<file path="config.mk">
export PLATFORM = asap7
export DESIGN_NAME = load_issue_queue
export DESIGN_NICKNAME = d
export VERILOG_FILES = /design/src/rtl/load_issue_queue.sv
export SDC_FILE = /design/constraint.sdc
export NUM_CORES = 1
export LEC_CHECK = 0
export BUFFER_PORTS_ARGS = -buffer_cell BUFx4_ASAP7_75t_R
export CAP_MARGIN = 20
export CORE_MARGIN = 1
export CORE_UTILIZATION = 31
export CORNER = TC
export DETAILED_ROUTE_END_ITERATION = 8
export MAX_ROUTING_LAYER = M5
export SETUP_SLACK_MARGIN = 30.0
export SYNTH_ARGS = -nofsm -noshare
export SYNTH_HDL_FRONTEND = slang
export SYNTH_SLANG_ARGS = --single-unit
</file>
<file path="constraint.sdc">
# times in ps, capacitances in fF
create_clock -name clk -period 240 [get_ports clk]
set_input_delay 12 -clock clk [delete_from_list [all_inputs] [get_ports clk]]
set_output_delay 12 -clock clk [all_outputs]
set_load 2 [all_outputs]
</file>
<file path="src/rtl/load_issue_queue.sv">
// Load issue queue: FIFO of load requests feeding one memory load port, one request in flight,
// responses tagged with the request ID and flagged on timeout.
module load_issue_queue #(
   parameter int DEPTH   = 4,
   parameter int ADDR_W  = 16,
   parameter int DATA_W  = 16,
   parameter int TAG_W   = 4,
   parameter int TIMEOUT = 128
) (
   input  logic              clk,
   input  logic              rst_n,
   input  logic              req_valid,
   output logic              req_ready,
   input  logic [ADDR_W-1:0] req_addr,
   input  logic [TAG_W-1:0]  req_tag,
   output logic              mem_load_enable,
   output logic [ADDR_W-1:0] mem_load_addr,
   input  logic              mem_load_ready,
   input  logic [DATA_W-1:0] mem_load_data,
   output logic              resp_valid,
   input  logic              resp_ready,
   output logic [DATA_W-1:0] resp_data,
   output logic [TAG_W-1:0]  resp_tag,
   output logic              resp_err,
   output logic              busy
);
   localparam int PTR_W = $clog2(DEPTH);
   localparam int CNT_W = PTR_W + 1;
   localparam int TMR_W = $clog2(TIMEOUT);

   localparam logic [1:0] IDLE  = 2'd0;
   localparam logic [1:0] ISSUE = 2'd1;
   localparam logic [1:0] WAIT  = 2'd2;
   localparam logic [1:0] RESP  = 2'd3;

   typedef struct packed {
      logic [ADDR_W-1:0] addr;
      logic [TAG_W-1:0]  tag;
   } loadReq_t;

   loadReq_t         fifoMem [DEPTH];
   logic [PTR_W-1:0] headPtr;
   logic [PTR_W-1:0] tailPtr;
   logic [CNT_W-1:0] count;
   logic [1:0]       state;
   logic [TMR_W-1:0] timer;
   logic [TAG_W-1:0] curTag;
   logic             push;
   logic             pop;

   assign req_ready = (count != CNT_W'(DEPTH));
   assign push      = req_valid && req_ready;
   assign pop       = (state == IDLE) && (count != '0);
   assign busy      = (state != IDLE) || (count != '0);

   // Storage needs no reset: entries are only read once count says they were written.
   always_ff @(posedge clk) begin
      if (push) fifoMem[tailPtr] <= '{addr: req_addr, tag: req_tag};
   end

   // Pointers wrap for free because DEPTH is a power of two.
   always_ff @(posedge clk or negedge rst_n) begin
      if (!rst_n) begin
         headPtr <= '0;
         tailPtr <= '0;
         count   <= '0;
      end else begin
         if (push) tailPtr <= tailPtr + PTR_W'(1);
         if (pop)  headPtr <= headPtr + PTR_W'(1);
         case ({push, pop})
            2'b10:   count <= count + CNT_W'(1);
            2'b01:   count <= count - CNT_W'(1);
            default: count <= count;
         endcase
      end
   end

   always_ff @(posedge clk or negedge rst_n) begin
      if (!rst_n) begin
         state           <= IDLE;
         timer           <= '0;
         curTag          <= '0;
         mem_load_enable <= 1'b0;
         mem_load_addr   <= '0;
         resp_valid      <= 1'b0;
         resp_data       <= '0;
         resp_tag        <= '0;
         resp_err        <= 1'b0;
      end else begin
         case (state)
            IDLE: begin
               if (pop) begin
                  mem_load_enable <= 1'b1;
                  mem_load_addr   <= fifoMem[headPtr].addr;
                  curTag          <= fifoMem[headPtr].tag;
                  timer           <= '0;
                  state           <= ISSUE;
               end
            end
            // Enable drops after one cycle so the memory never restarts its latency count.
            ISSUE: begin
               mem_load_enable <= 1'b0;
               state           <= WAIT;
            end
            WAIT: begin
               if (mem_load_ready) begin
                  resp_data  <= mem_load_data;
                  resp_tag   <= curTag;
                  resp_err   <= 1'b0;
                  resp_valid <= 1'b1;
                  state      <= RESP;
               end else if (timer == TMR_W'(TIMEOUT - 1)) begin
                  resp_data  <= '0;
                  resp_tag   <= curTag;
                  resp_err   <= 1'b1;
                  resp_valid <= 1'b1;
                  state      <= RESP;
               end else begin
                  timer <= timer + TMR_W'(1);
               end
            end
            RESP: begin
               if (resp_ready) begin
                  resp_valid <= 1'b0;
                  state      <= IDLE;
               end
            end
            default: state <= IDLE;
         endcase
      end
   end
endmodule

</file>
# Yosys cells after proc, flatten, opt, wreduce, memory -nomap -nowiden
# Memories as Yosys holds them, arrays and structs flattened. A register that Yosys moved wholly into a read port is not among the register bits.
# Index checks and enable logic that the tools add are counted.
# W data, S select, Z words.
[classes]
n_addsub = 5
reduce_logical = 18
muxes = 23
eq_ne = 12
[ops]
columns = ["op", "n"]
rows = [
  ["$mux W16", 2],
  ["$mux W7", 3],
  ["$pmux W7 S2", 1],
  ["$reduce_bool A2 Y1", 6],
  ["$mux W2", 4],
  ["$mux W4", 2],
  ["$ne A2 B2 Y1 const B", 4],
  ["$pmux W2 S4", 1],
  ["$add A7 B1 Y7 const B", 1],
  ["$eq A7 B7 Y1 const B", 1],
  ["$mux W1", 7],
  ["$eq A2 B2 Y1 const B", 3],
  ["$ne A3 B3 Y1 const B", 2],
  ["$pmux W3 S2", 1],
  ["$reduce_and A2 Y1", 3],
  ["$reduce_and A3 Y1", 2],
  ["$add A2 B1 Y2 const B", 2],
  ["$eq A2 B1 Y1 const B", 2],
  ["$pmux W1 S2", 2],
  ["$reduce_and A4 Y1", 1],
  ["$add A3 B1 Y3 const B", 1],
  ["$reduce_bool A3 Y1", 1],
  ["$sub A3 B1 Y3 const B", 1],
  ["$logic_and A1 B1 Y1", 2],
  ["3 further kinds", 3],
]
[totals]
mem_bits_rw = 80
in_bits = 41
n_memories = 1
elab_cells = 69
reg_bits = 39
[mem_list]
columns = ["name", "words", "width", "read_ports", "rd_clocked_by_memory_dff", "wr", "line_no", "text"]
rows = [
  ["fifoMem", 4, 20, 1, 1, 1, "41", "loadReq_t fifoMem [DEPTH];"],
]

# Longest topological paths before layout
# Gate-level depths: netlist of run 1.
[depth]
depth_word = 4
depth_mapped = 7

# Least setup slack after synthesis of run 1
# No wires, ideal clock.
[synth_timing]
path_kind = "reg2reg"
from = "reg count[1]"
to = "mem fifoMem[1][10] (netlist bit)"
setup_time_ps = 20.0
arrival_time_ps = 240.6
path_buffers = 2
required_ps = 220.0
period_less_slack_ps = 260.7
stages_incl_launch_ff = 7
path_slack_ps = -20.7
path_cell_list = "DFFASRHQNx1 NAND2x1 OA211x2 BUFx2 BUFx2 AND3x1 AO21x1"
[synth_between]
elab_chain_cells = 4
[synth_rtl]
columns = ["item", "line_no", "text"]
rows = [
  ["start: declaration", "44", "logic [CNT_W-1:0] count;"],
  ["start signal: assignment", "71", "2'b10: count <= count + CNT_W'(1);"],
  ["start signal: assignment", "72", "2'b01: count <= count - CNT_W'(1);"],
  ["start signal: assignment", "73", "default: count <= count;"],
  ["$ne A3 B3 Y1", "51", "assign req_ready = (count != CNT_W'(DEPTH));"],
  ["$logic_and A1 B1 Y1", "52", "assign push = req_valid && req_ready;"],
  ["$mux W1", "58", "if (push) fifoMem[tailPtr] <= '{addr: req_addr, tag: req_tag};"],
  ["$mux W1 (not written as such)", "58", ""],
  ["end: declaration", "41", ""],
]
# Every way passes these cells.

# Final worst setup path of run 1
[layout_timing]
from = "reg count[0]"
to = "mem fifoMem[3][1] (netlist bit)"
# The elaborated chain is that of the path after synthesis.

==> results.ini, run 1 <==
[synthesis]
synthTopCellsByArea = DFFHQNx1 25%, DFFASRHQNx1 24%, AND3x1 9.2%, AO21x1 8.2%, INVx1 6.4%
yosysTopAreaCellShare_pct = 25.3
synthCells = 702
synth_compound_area_share_pct = 21.1
yosys_warnings = 1
synth_top_flop_cell = DFFHQNx1
synth-seq-cells = 139
synthSimpleGateAreaFrac_pct = 17.5
async_reset_ff_share_pct = 42.4
synth_xor_area_share_pct = 1.04
synth_area_per_cell_um2 = 0.131
synth_comb_area_leader = compound AO/OA/AOI/OAI gates
ys_types = 32
yosysTopAreaCell = DFFHQNx1
synth_seq_area_share_pct = 49.5
synth_adder_area_share_pct = 0
syn_area_um2 = 92.3

[sta]
relSlewSlack_pct = 70.7
holdWs_ps = 1.41
drv_slew = 0
finalWorstSetupSlack_ps = -11.8
skew_ps = 6.45
worst_pin_slew_ps = 93.7
fin_crit_sh_pct = 105
max_freq_mhz = 3970
setup_viol = 78
hold_violations = 0
finalCriticalPeriod_ps = 252
rsz0062_at_grt = yes

[detailed_routing]
num_vias = 7237
wl_m2_um = 903
ant_nets = 0
dr.first_iter.drc_count = 196
routed_via_density = 6.34
m4_length_um = 170
drt-total-wl_um = 2210
wire_per_inst_um = 1.94
route.m3.wl_um = 1080
first_pass_iters = 4
drc = 0

[floorplan]
start_util_pct = 31.5
dieWidth_um = 19.3
rows = 63
die_h_um = 19.3
ioPinCount = 82
core_region_area_um2 = 293
die-area_um2 = 371

[clock_network]
cts.clk_slew.worst_paths_ps = 17
numCtsBuffers = 17
clock_latency_ps = 86
clock_sinks = 139
cts_tree = done
cts_root_buffer = BUFx4
cts_buffer_depth = 2
cts_htree_levels = 4

[hold_path]
min_path_type = in2async

[power_and_ir_drop]
p_leak_nw = 109
p_per_area_mw_per_mm2 = 32500
power.total_w = 0.00417
vdd.ir_drop.worst_mv = 8.16

[placed_design]
place_ws_ps = -6.70
finalWeightedCongestion = 0.579
io_buffers = 81
dp_hpwl_um = 1310

[layout]
fin_nets = 1043
antenna_cells = 0
final_cell_mix = 131 x INVx1, 102 x BUFx2, 97 x AND3x1
layout-drive-gt1-share_pct = 38.9
areaGrowthSynthToFinish_pct = 39.1
layout.cells.most_common = INVx1
n_fill_cell = 1418

[setup_path]
cpPeakStageDelay_ps = 70
end_kind = flip-flop
path_class = reg2reg
crit_fanout = 8
required_ps = 308
cp-start-kind = flip-flop
path_cells = NAND2x1, OA211x2, BUFx6f, AND3x1, AO21x1
worst_ep_arrival_time_ps = 320
crit_path_top_delay_cell = DFFASRHQNx1

[outcome]
status = finished, violations left
violations = setup timing

[grt]
grt_first_pass_wirelength_um = 3460
grt_overflow = 0
first_global_vias = 6803
grt_max_degree = 60
grt_util_all_layers_pct = 9.70

[flow_run]
cap_violations = 0

==> report_power, final <==
group / total (W) / switching, W / internal [W]
clock: 0.000689 / 0.000282 / 0.000407
sequential: 0.00136 / 0.000144 / 0.00122
combinational: 0.00212 / 0.000981 / 0.00114
total: 0.00417 / 0.00141 / 0.00277
==> flip-flops by register name, summed over array words and instances, names as in the netlist <==
signal,cells
resp_tag,4
mem_load_enable,1
resp_err,1
headPtr,2
resp_data,16
timer,7
mem_load_addr,16
tailPtr,2
fifoMem,80
state,2
count,3
resp_valid,1
curTag,4
==> worst max-delay path: cells and delay by family (launching register included) <==
kind            cells  cell delay, ps
simple gates        2              52
flops               1              70
compound gates      2              76
buf+inv             1              34
==> cells in the mapped netlist (all sizes together) (2+ instances only) <==
library cell	n
NOR2	4
AO32	16
OR3	15
OR4	3
OA211	21
AO221	13
AO21	86
INV	134
BUF	54
OAI21	5
XNOR2	6
DFFHQN	80
AOI21	5
AND2	2
OA21	39
NAND2	52
AND3	98
DFFASRHQN	59
OR2	3
==> worst paths after layout <==
check / from / cells after the start / slack (ps) / end
max: count[0]$_DFFE_PN0P_ / 5 / -12 / fifoMem[3][1]$_DFFE_PP_
min: rst_n / 5 / 1 / resp_data[1]$_DFFE_PN0P_
max reg2reg: count[0]$_DFFE_PN0P_ / 5 / -12 / fifoMem[3][1]$_DFFE_PP_
min reg2reg: timer[6]$_DFFE_PN0P_ / 1 / 57 / timer[6]$_DFFE_PN0P_
max in group asynchronous: rst_n / 5 / 196 / mem_load_addr[9]$_DFFE_PN0P_
min in group clk: req_tag[2] / 5 / 7 / fifoMem[3][2]$_DFFE_PP_
==> stage by stage <==
| stage | util, % | area [um2] | setup TNS, ps | instances |
|---|---|---|---|---|
| floorplan | - | 97.1 | -690 | 760 |
| global placement | 37.0 | 108 | -97.6 | 964 |
| detailed placement | 37.0 | 108 | -111 | 964 |
| CTS | 43.3 | 127 | -223 | 1129 |
| global route | 43.8 | 128 | -1040 | 1141 |
| finish | 43.8 | 128 | -397 | 1141 |
==> final cells by class <==
type | count | area (um2) | share of cell area, %
timing repair buffer | 273 | 27.5 | 21.4
clock buffer | 25 | 4.65 | 3.62
clock inverter | 7 | 0.627 | 0.488
tap | 126 | 3.67 | 2.86
inverter | 134 | 5.92 | 4.61
multi-input combinational | 378 | 37.8 | 29.4
tie | 59 | 2.58 | 2.01
sequential | 139 | 45.7 | 35.6
==> cells by family after synthesis <==
kind of cell | after synthesis
AOI/OAI and AO/OA | 188
xor gates and xnor gates | 6
buffers and inverters | 188
DFF | 139
other | 1
and+or+nand+nor | 180
==> layer usage <==
metal  GRT usage (%)  share of wire, %
M4              2.02               7.7
M2              17.0                41
M7                 -                 0
M3              15.2                49
M5              1.96               2.6
M6                 -                 0
==> timing repair <==
| item | CTS | global route |
|---|---|---|
| cloned | 12 | 1 |
| endpoints found under the setup margin | 139 | 145 |
| hold buffers | 101 | 0 |
| setup buffers | 20 | 11 |
| pin swaps | 59 | 22 |
| endpoints found under the hold margin | 161 | 0 |
Power figures use the tool's default switching activity.
==> inputs of run 2 (changes only) <==
--- a/config.mk
+++ b/config.mk
@@ -11,8 +11,10 @@
 export CORE_UTILIZATION = 31
 export CORNER = TC
 export DETAILED_ROUTE_END_ITERATION = 8
+export HOLD_SLACK_MARGIN = 12.0
 export MAX_ROUTING_LAYER = M5
 export SETUP_SLACK_MARGIN = 30.0
+export SKIP_LAST_GASP = 1
 export SYNTH_ARGS = -nofsm -noshare
 export SYNTH_HDL_FRONTEND = slang
 export SYNTH_SLANG_ARGS = --single-unit
==> results.ini, run 2 (synthesis results as in run 1) <==
[layout]
stdcell_count = 1181  ; +3.5%
regMostFlops = fifoMem
layout.cells.most_common = BUFx2
areaGrowthSynthToFinish_pct = 42.2
layout-drive-gt1-share_pct = 41.2  ; +2.3 points
fin_area_um2 = 131  ; +2.2%
fin_nets = 1083  ; +3.8%
antenna_cells = 0  ; unchanged
utilization_pct = 44.8  ; +0.98 points
largest_reg_flops = 80  ; unchanged
reg_top3 = fifoMem: 80 flops, mem_load_addr: 16 flops, resp_data: 16 flops
final_cell_mix = 142 x BUFx2, 131 x INVx1, 97 x AND3x1

[placed_design]
dp_cells = 964  ; unchanged
dpl_cell_area_um2 = 108  ; unchanged
io_buffers = 81  ; unchanged
finalWeightedCongestion = 0.579  ; unchanged
dp_hpwl_um = 1310  ; unchanged

[clock_network]
cts.clk_slew.worst_paths_ps = 18  ; about the same
cts_buffer_depth = 2  ; unchanged
cts_root_buffer = BUFx4
clock_sinks = 139  ; unchanged
cts_htree_levels = 4  ; unchanged
numCtsBuffers = 17  ; unchanged
cts_tree = done
clock_latency_ps = 87  ; about the same

[sta]
worst_pin_slew_ps = 91.7  ; -1.94 ps
fin_crit_sh_pct = 105  ; about the same
finalCriticalPeriod_ps = 252  ; -0.122 ps
drv_slew = 0  ; unchanged
holdWs_ps = 17.8  ; +16.4 ps
relSlewSlack_pct = 71.3  ; +0.60 points
rsz0062_at_grt = yes
hold_violations = 0  ; unchanged
setup_viol = 79  ; +1.3%
finalWorstSetupSlack_ps = -11.7  ; +0.122 ps
skew_ps = 6.66  ; +0.216 ps
max_freq_mhz = 3970  ; about the same

[floorplan]
die-area_um2 = 371  ; unchanged
dieWidth_um = 19.3  ; unchanged
start_util_pct = 31.5  ; unchanged
die_h_um = 19.3  ; unchanged
core_region_area_um2 = 293  ; unchanged
rows = 63  ; unchanged
ioPinCount = 82  ; unchanged

[setup_path]
end_kind = output port
crit_fanout = 3  ; -5
required_ps = 228  ; -80 ps
path_class = reg2out
cp-start-kind = flip-flop
worst_ep_arrival_time_ps = 240  ; -81 ps

[flow_run]
cap_violations = 0  ; unchanged

[grt]
grt_overflow = 0  ; unchanged
grt_first_pass_wirelength_um = 3530  ; +2.0%
first_global_vias = 6968  ; +2.4%
grt_max_degree = 60  ; unchanged
grt_util_all_layers_pct = 9.90  ; +0.20 points

[detailed_routing]
routed_via_density = 6.18  ; -2.5%
num_vias = 7304  ; +0.93%
first_pass_iters = 4  ; unchanged
ant_nets = 0  ; unchanged
wire_per_inst_um = 1.91  ; -1.6%
dr.first_iter.drc_count = 194  ; -1.0%
drt-total-wl_um = 2250  ; +1.8%
drc = 0  ; unchanged

[outcome]
violations = setup timing
status = finished, violations left

[hold_path]
min_path_type = in2async

[power_and_ir_drop]
vdd.ir_drop.worst_mv = 8.18  ; +0.27%
power.total_w = 0.00418  ; +0.14%
p_per_area_mw_per_mm2 = 31900  ; -2.0%
p_leak_nw = 111  ; +2.4%

## run 2: changes by cell type in the layout (fill, tap and decap cells not counted), sizes merged
| cell | previous run | this run |
|---|---|---|
| BUF | 298 | 338 |
## run 2: repair_timing
action                                  CTS  global route
endpoints found under the setup margin  139           145
gates cloned                             12             1
setup buffers                            20            11
endpoints found under the hold margin   164             0
pin swaps                                46            23
hold buffers                            141             0
## run 2: stage by stage
step | setup TNS [ps] | worst slack [ps]
floorplan | -690 | -8.27
global placement | -97.6 | -6.18
detailed placement | -111 | -6.70
global route | -1058 | -23.6
finish | -385 | -11.7
CTS | -240 | -14.7
## run 2: final timing paths
path	start	endpoint	slack [ps]	cells past startpoint
max	count[0]$_DFFE_PN0P_	req_ready	-12	4
min	rst_n	resp_data[1]$_DFFE_PN0P_	18	6
max reg2reg	count[0]$_DFFE_PN0P_	fifoMem[3][1]$_DFFE_PP_	-11	5
min reg2reg	timer[6]$_DFFE_PN0P_	timer[6]$_DFFE_PN0P_	57	1
max in group asynchronous	rst_n	mem_load_addr[9]$_DFFE_PN0P_	178	6
min in group clk	req_addr[10]	fifoMem[3][14]$_DFFE_PP_	24	6
## run 2: routing by layer
| layer | routed length (um) | global-route usage, % | up-vias |
|---|---|---|---|
| M1 | - | - | 2948 |
| M2 | 898 | 17.0 | 3988 |
| M7 | 0 | - | - |
| M3 | 1130 | 15.9 | 321 |
| M4 | 176 | 2.03 | 47 |
| M6 | 0 | - | 0 |
| M5 | 51 | 1.92 | 0 |
## run 2: final cells by class
cell class | count | area (um2)
Timing Repair Buffer | 313 | 30.3
Multi-Input combinational cell | 378 | 37.8
Sequential cell | 139 | 45.7
Clock inverter | 7 | 0.627
Fill cell | 1419 | 162
Tap cell | 126 | 3.67
Clock buffer | 25 | 4.65
Tie cell | 59 | 2.58
Inverter | 134 | 5.92
## run 2: power by group
group | total, W | switching [W] | internal (W)
Combinational | 0.00213 | 0.000983 | 0.00115
Clock | 0.000688 | 0.000282 | 0.000407
Sequential | 0.00136 | 0.000144 | 0.00122
Total | 0.00418 | 0.00141 | 0.00277
## run 2: worst max-delay path, stage by stage (launching register included)
cell	delay, ps
DFFASRHQNx1	70
NAND2x1	27
BUFx3	23
OR2x2	20
BUFx6f	16
==> inputs of run 3 (changes only) <==
--- a/config.mk
+++ b/config.mk
@@ -5,9 +5,10 @@
 export SDC_FILE = /design/constraint.sdc
 export NUM_CORES = 1
 export LEC_CHECK = 0
+export ABC_AREA = 1
 export BUFFER_PORTS_ARGS = -buffer_cell BUFx4_ASAP7_75t_R
 export CAP_MARGIN = 20
-export CORE_MARGIN = 1
+export CORE_MARGIN = 0.75
 export CORE_UTILIZATION = 31
 export CORNER = TC
 export DETAILED_ROUTE_END_ITERATION = 8
==> results.ini, run 3 <==
[clock_network]
cts_tree = done
cts.clk_slew.worst_paths_ps = 16  ; -2 ps
cts_root_buffer = BUFx4
clock_sinks = 139  ; unchanged
numCtsBuffers = 17  ; unchanged
cts_buffer_depth = 2  ; unchanged
cts_htree_levels = 4  ; unchanged
clock_latency_ps = 86  ; about the same

[synthesis]
synthSimpleGateAreaFrac_pct = 16.4  ; -1.1 points
yosys.cell_count.top_type = INVx1
synth_top_flop_cell = DFFHQNx1
synth_comb_area_leader = compound AO/OA/AOI/OAI gates
synthTopCellsByArea = DFFHQNx1 24%, DFFASRHQNx1 23%, NAND2x1 9.1%, OAI21x1 9.1%, OA21x2 6.9%
synthCells = 721  ; +2.7%
ys_types = 29  ; -9.4%
yosysTopAreaCell = DFFHQNx1
async_reset_ff_share_pct = 42.4  ; unchanged
yosys_warnings = 1  ; unchanged
synth_compound_area_share_pct = 24.9  ; +3.8 points
synth_area_per_cell_um2 = 0.134  ; +1.6%
syn_area_um2 = 96.3  ; +4.4%
synth_seq_area_share_pct = 47.4  ; -2.1 points
synth_adder_area_share_pct = 0  ; unchanged
synth-seq-cells = 139  ; unchanged
yosys-top-cells-count = 140 x INVx1, 100 x NAND2x1, 80 x DFFHQNx1
synth_xor_area_share_pct = 1.33  ; +0.29 points
yosysTopAreaCellShare_pct = 24.2  ; -1.1 points

[setup_path]
crit_fanout = 8  ; +5
end_kind = flip-flop
r2r_end = fifoMem[1][10]$_DFFE_PP_
r2r_start = count[0]$_DFFE_PN0P_
path_class = reg2reg
reg2reg_depth = 8  ; +3
cp-start-kind = flip-flop
worst_ep_arrival_time_ps = 334  ; +94 ps
required_ps = 311  ; +83 ps
r2r_setup_slack_ps = -23  ; -11 ps

[sta]
tns_ps = -1535  ; -1150 ps
finalWorstSetupSlack_ps = -22.8  ; -11.1 ps
rsz0062_at_grt = yes
hold_violations = 0  ; unchanged
worst_pin_slew_ps = 95.6  ; +3.82 ps
max_freq_mhz = 3810  ; -4.2%
skew_ps = 6.14  ; -0.520 ps
setup_viol = 92  ; +16%
relSlewSlack_pct = 70.1  ; -1.2 points
drv_slew = 0  ; unchanged
finalCriticalPeriod_ps = 263  ; +11.1 ps
fin_crit_sh_pct = 109  ; +4.6 points

[grt]
grt_first_pass_wirelength_um = 3320  ; -5.8%
grt_util_all_layers_pct = 9.29  ; -0.61 points
first_global_vias = 6805  ; -2.3%
grt_max_degree = 60  ; unchanged
grt_overflow = 0  ; unchanged

[detailed_routing]
ant_nets = 0  ; unchanged
wire_per_inst_um = 1.65  ; -13%
num_vias = 7043  ; -3.6%
routed_via_density = 5.68  ; -8.2%
first_pass_iters = 4  ; unchanged
drt-total-wl_um = 2050  ; -8.9%
drc = 0  ; unchanged
dr.first_iter.drc_count = 107  ; -45%

[layout]
regMostFlops = fifoMem
antenna_cells = 0  ; unchanged
reg_top3 = fifoMem: 80 flops, mem_load_addr: 16 flops, resp_data: 16 flops
layout.cells.most_common = BUFx2
fin_nets = 1139  ; +5.2%
ff_latch_area_um2 = 45.7  ; unchanged
multiInputGateArea_um2 = 45.8  ; +21%
final_cell_mix = 153 x BUFx2, 131 x INVx1, 80 x DFFHQNx1
layout-drive-gt1-share_pct = 52.6  ; +11 points
n_fill_cell = 1488  ; +4.9%
fin_area_um2 = 145  ; +11%
largest_reg_flops = 80  ; unchanged
areaGrowthSynthToFinish_pct = 50.7
utilization_pct = 47.0  ; +2.2 points

[power_and_ir_drop]
p_per_area_mw_per_mm2 = 32900  ; +3.3%
p_leak_nw = 128  ; +15%
vdd.ir_drop.worst_mv = 12.0  ; +47%

[placed_design]
io_buffers = 81  ; unchanged
dp_hpwl_um = 1260  ; -3.5%
dpl_cell_area_um2 = 114  ; +5.5%
finalWeightedCongestion = 0.580  ; about the same

[floorplan]
rows = 65  ; +3.2%
die-area_um2 = 366  ; -1.3%
dieWidth_um = 19.1  ; -0.66%
ioPinCount = 82  ; unchanged
core_region_area_um2 = 309  ; +5.4%
start_util_pct = 31.2  ; -0.32 points
die_h_um = 19.1  ; -0.66%

[hold_path]
whs_endpoint = resp_err$_DFFE_PN0P_
min_path_type = in2reg
whs_path_depth = 5
hp-start = mem_load_ready

[outcome]
violations = setup timing
status = finished, violations left

[flow_run]
cap_violations = 0  ; unchanged

[run 3: cell count changes in the layout (fill, tap and decap cells not counted), moves of 15 or more]
cell     previous run  this run
AND2x2              0        15
AND3x1             97         3
AO21x1             86        32
AO22x2              0        16
AO32x1             16         0
NAND2x2            11        63
NOR2x1              2        21
OA21x2             39        65
OAI21x1             5        75
[run 3: logic make-up after synthesis]
family / after synthesis
compound gates: 218
xor+xnor: 8
buf+inv: 180
flops: 139
simple gates: 175
other cells: 1
[run 3: power breakdown]
group | leakage (nW) | switching [W] | internal [W] | total [W]
clock network | 9.58 | 0.000316 | 0.000512 | 0.000828
logic | 89.6 | 0.00120 | 0.00135 | 0.00255
registers | 28.4 | 0.000167 | 0.00123 | 0.00139
[run 3: area by class of cell]
class	instances	share of cell area [%]
Tap cell	130	2.61
Clock buffer	24	3.83
Tie cell	59	1.78
Sequential cell	139	31.5
Clock inverter	8	1.33
Timing Repair Buffer	339	23.0
Multi-Input combinational cell	401	31.6
Inverter	141	4.38
[run 3: what timing repair did]
item,CTS,global route
hold buffers,154,0
setup buffers,21,15
gates cloned,17,0
endpoints found under the hold margin,170,0
pin swaps,20,17
setup endpoints to repair,138,151
[run 3: layer usage]
metal / part of all wire [%] / track usage [%] / routed length [um] / vias to the layer above
M1: - / - / - / 2943
M2: 42 / 16.6 / 869 / 3792
M3: 50 / 14.6 / 1020 / 261
M4: 5.8 / 1.66 / 119 / 47
M5: 2.0 / 1.81 / 41 / 0
M6: 0 / - / 0 / 0
M7: 0 / - / 0 / -
[run 3: worst max path at each step]
| stage | cells past startpoint | startpoint | end |
|---|---|---|---|
| floorplan | 7 | timer[0]$_DFFE_PN0P_ | timer[3]$_DFFE_PN0P_ |
| global placement | 7 | count[0]$_DFFE_PN0P_ | fifoMem[3][9]$_DFFE_PP_ |
| detailed placement | 6 | count[0]$_DFFE_PN0P_ | headPtr[1]$_DFFE_PN0P_ |
| CTS | 4 | count[0]$_DFFE_PN0P_ | busy |
| global route | 8 | count[1]$_DFFE_PN0P_ | fifoMem[3][9]$_DFFE_PP_ |
| finish | 8 | count[0]$_DFFE_PN0P_ | fifoMem[1][10]$_DFFE_PP_ |
[run 3: through the flow]
stage          power, W  std cells  worst slack, ps  hold WS, ps
2_1_floorplan   0.00307        779            -12.7        -9.16
3_3_place_gp    0.00346       1002            -13.6         45.1
3_5_place_dp    0.00347       1002            -15.1         44.8
4_1_cts         0.00469       1226            -22.1         13.2
5_1_grt         0.00494       1241            -31.1         12.0
6_report        0.00478       1241            -22.8         15.8
[run 3: worst max-delay path, stage by stage (launching register included)]
cell         delay [ps]
DFFASRHQNx1          69
NAND2x2              22
OAI21x1              20
BUFx6f               24
NOR2x2               16
NAND2x2              28
BUFx6f               32
NAND2x1              12
OA21x2               22
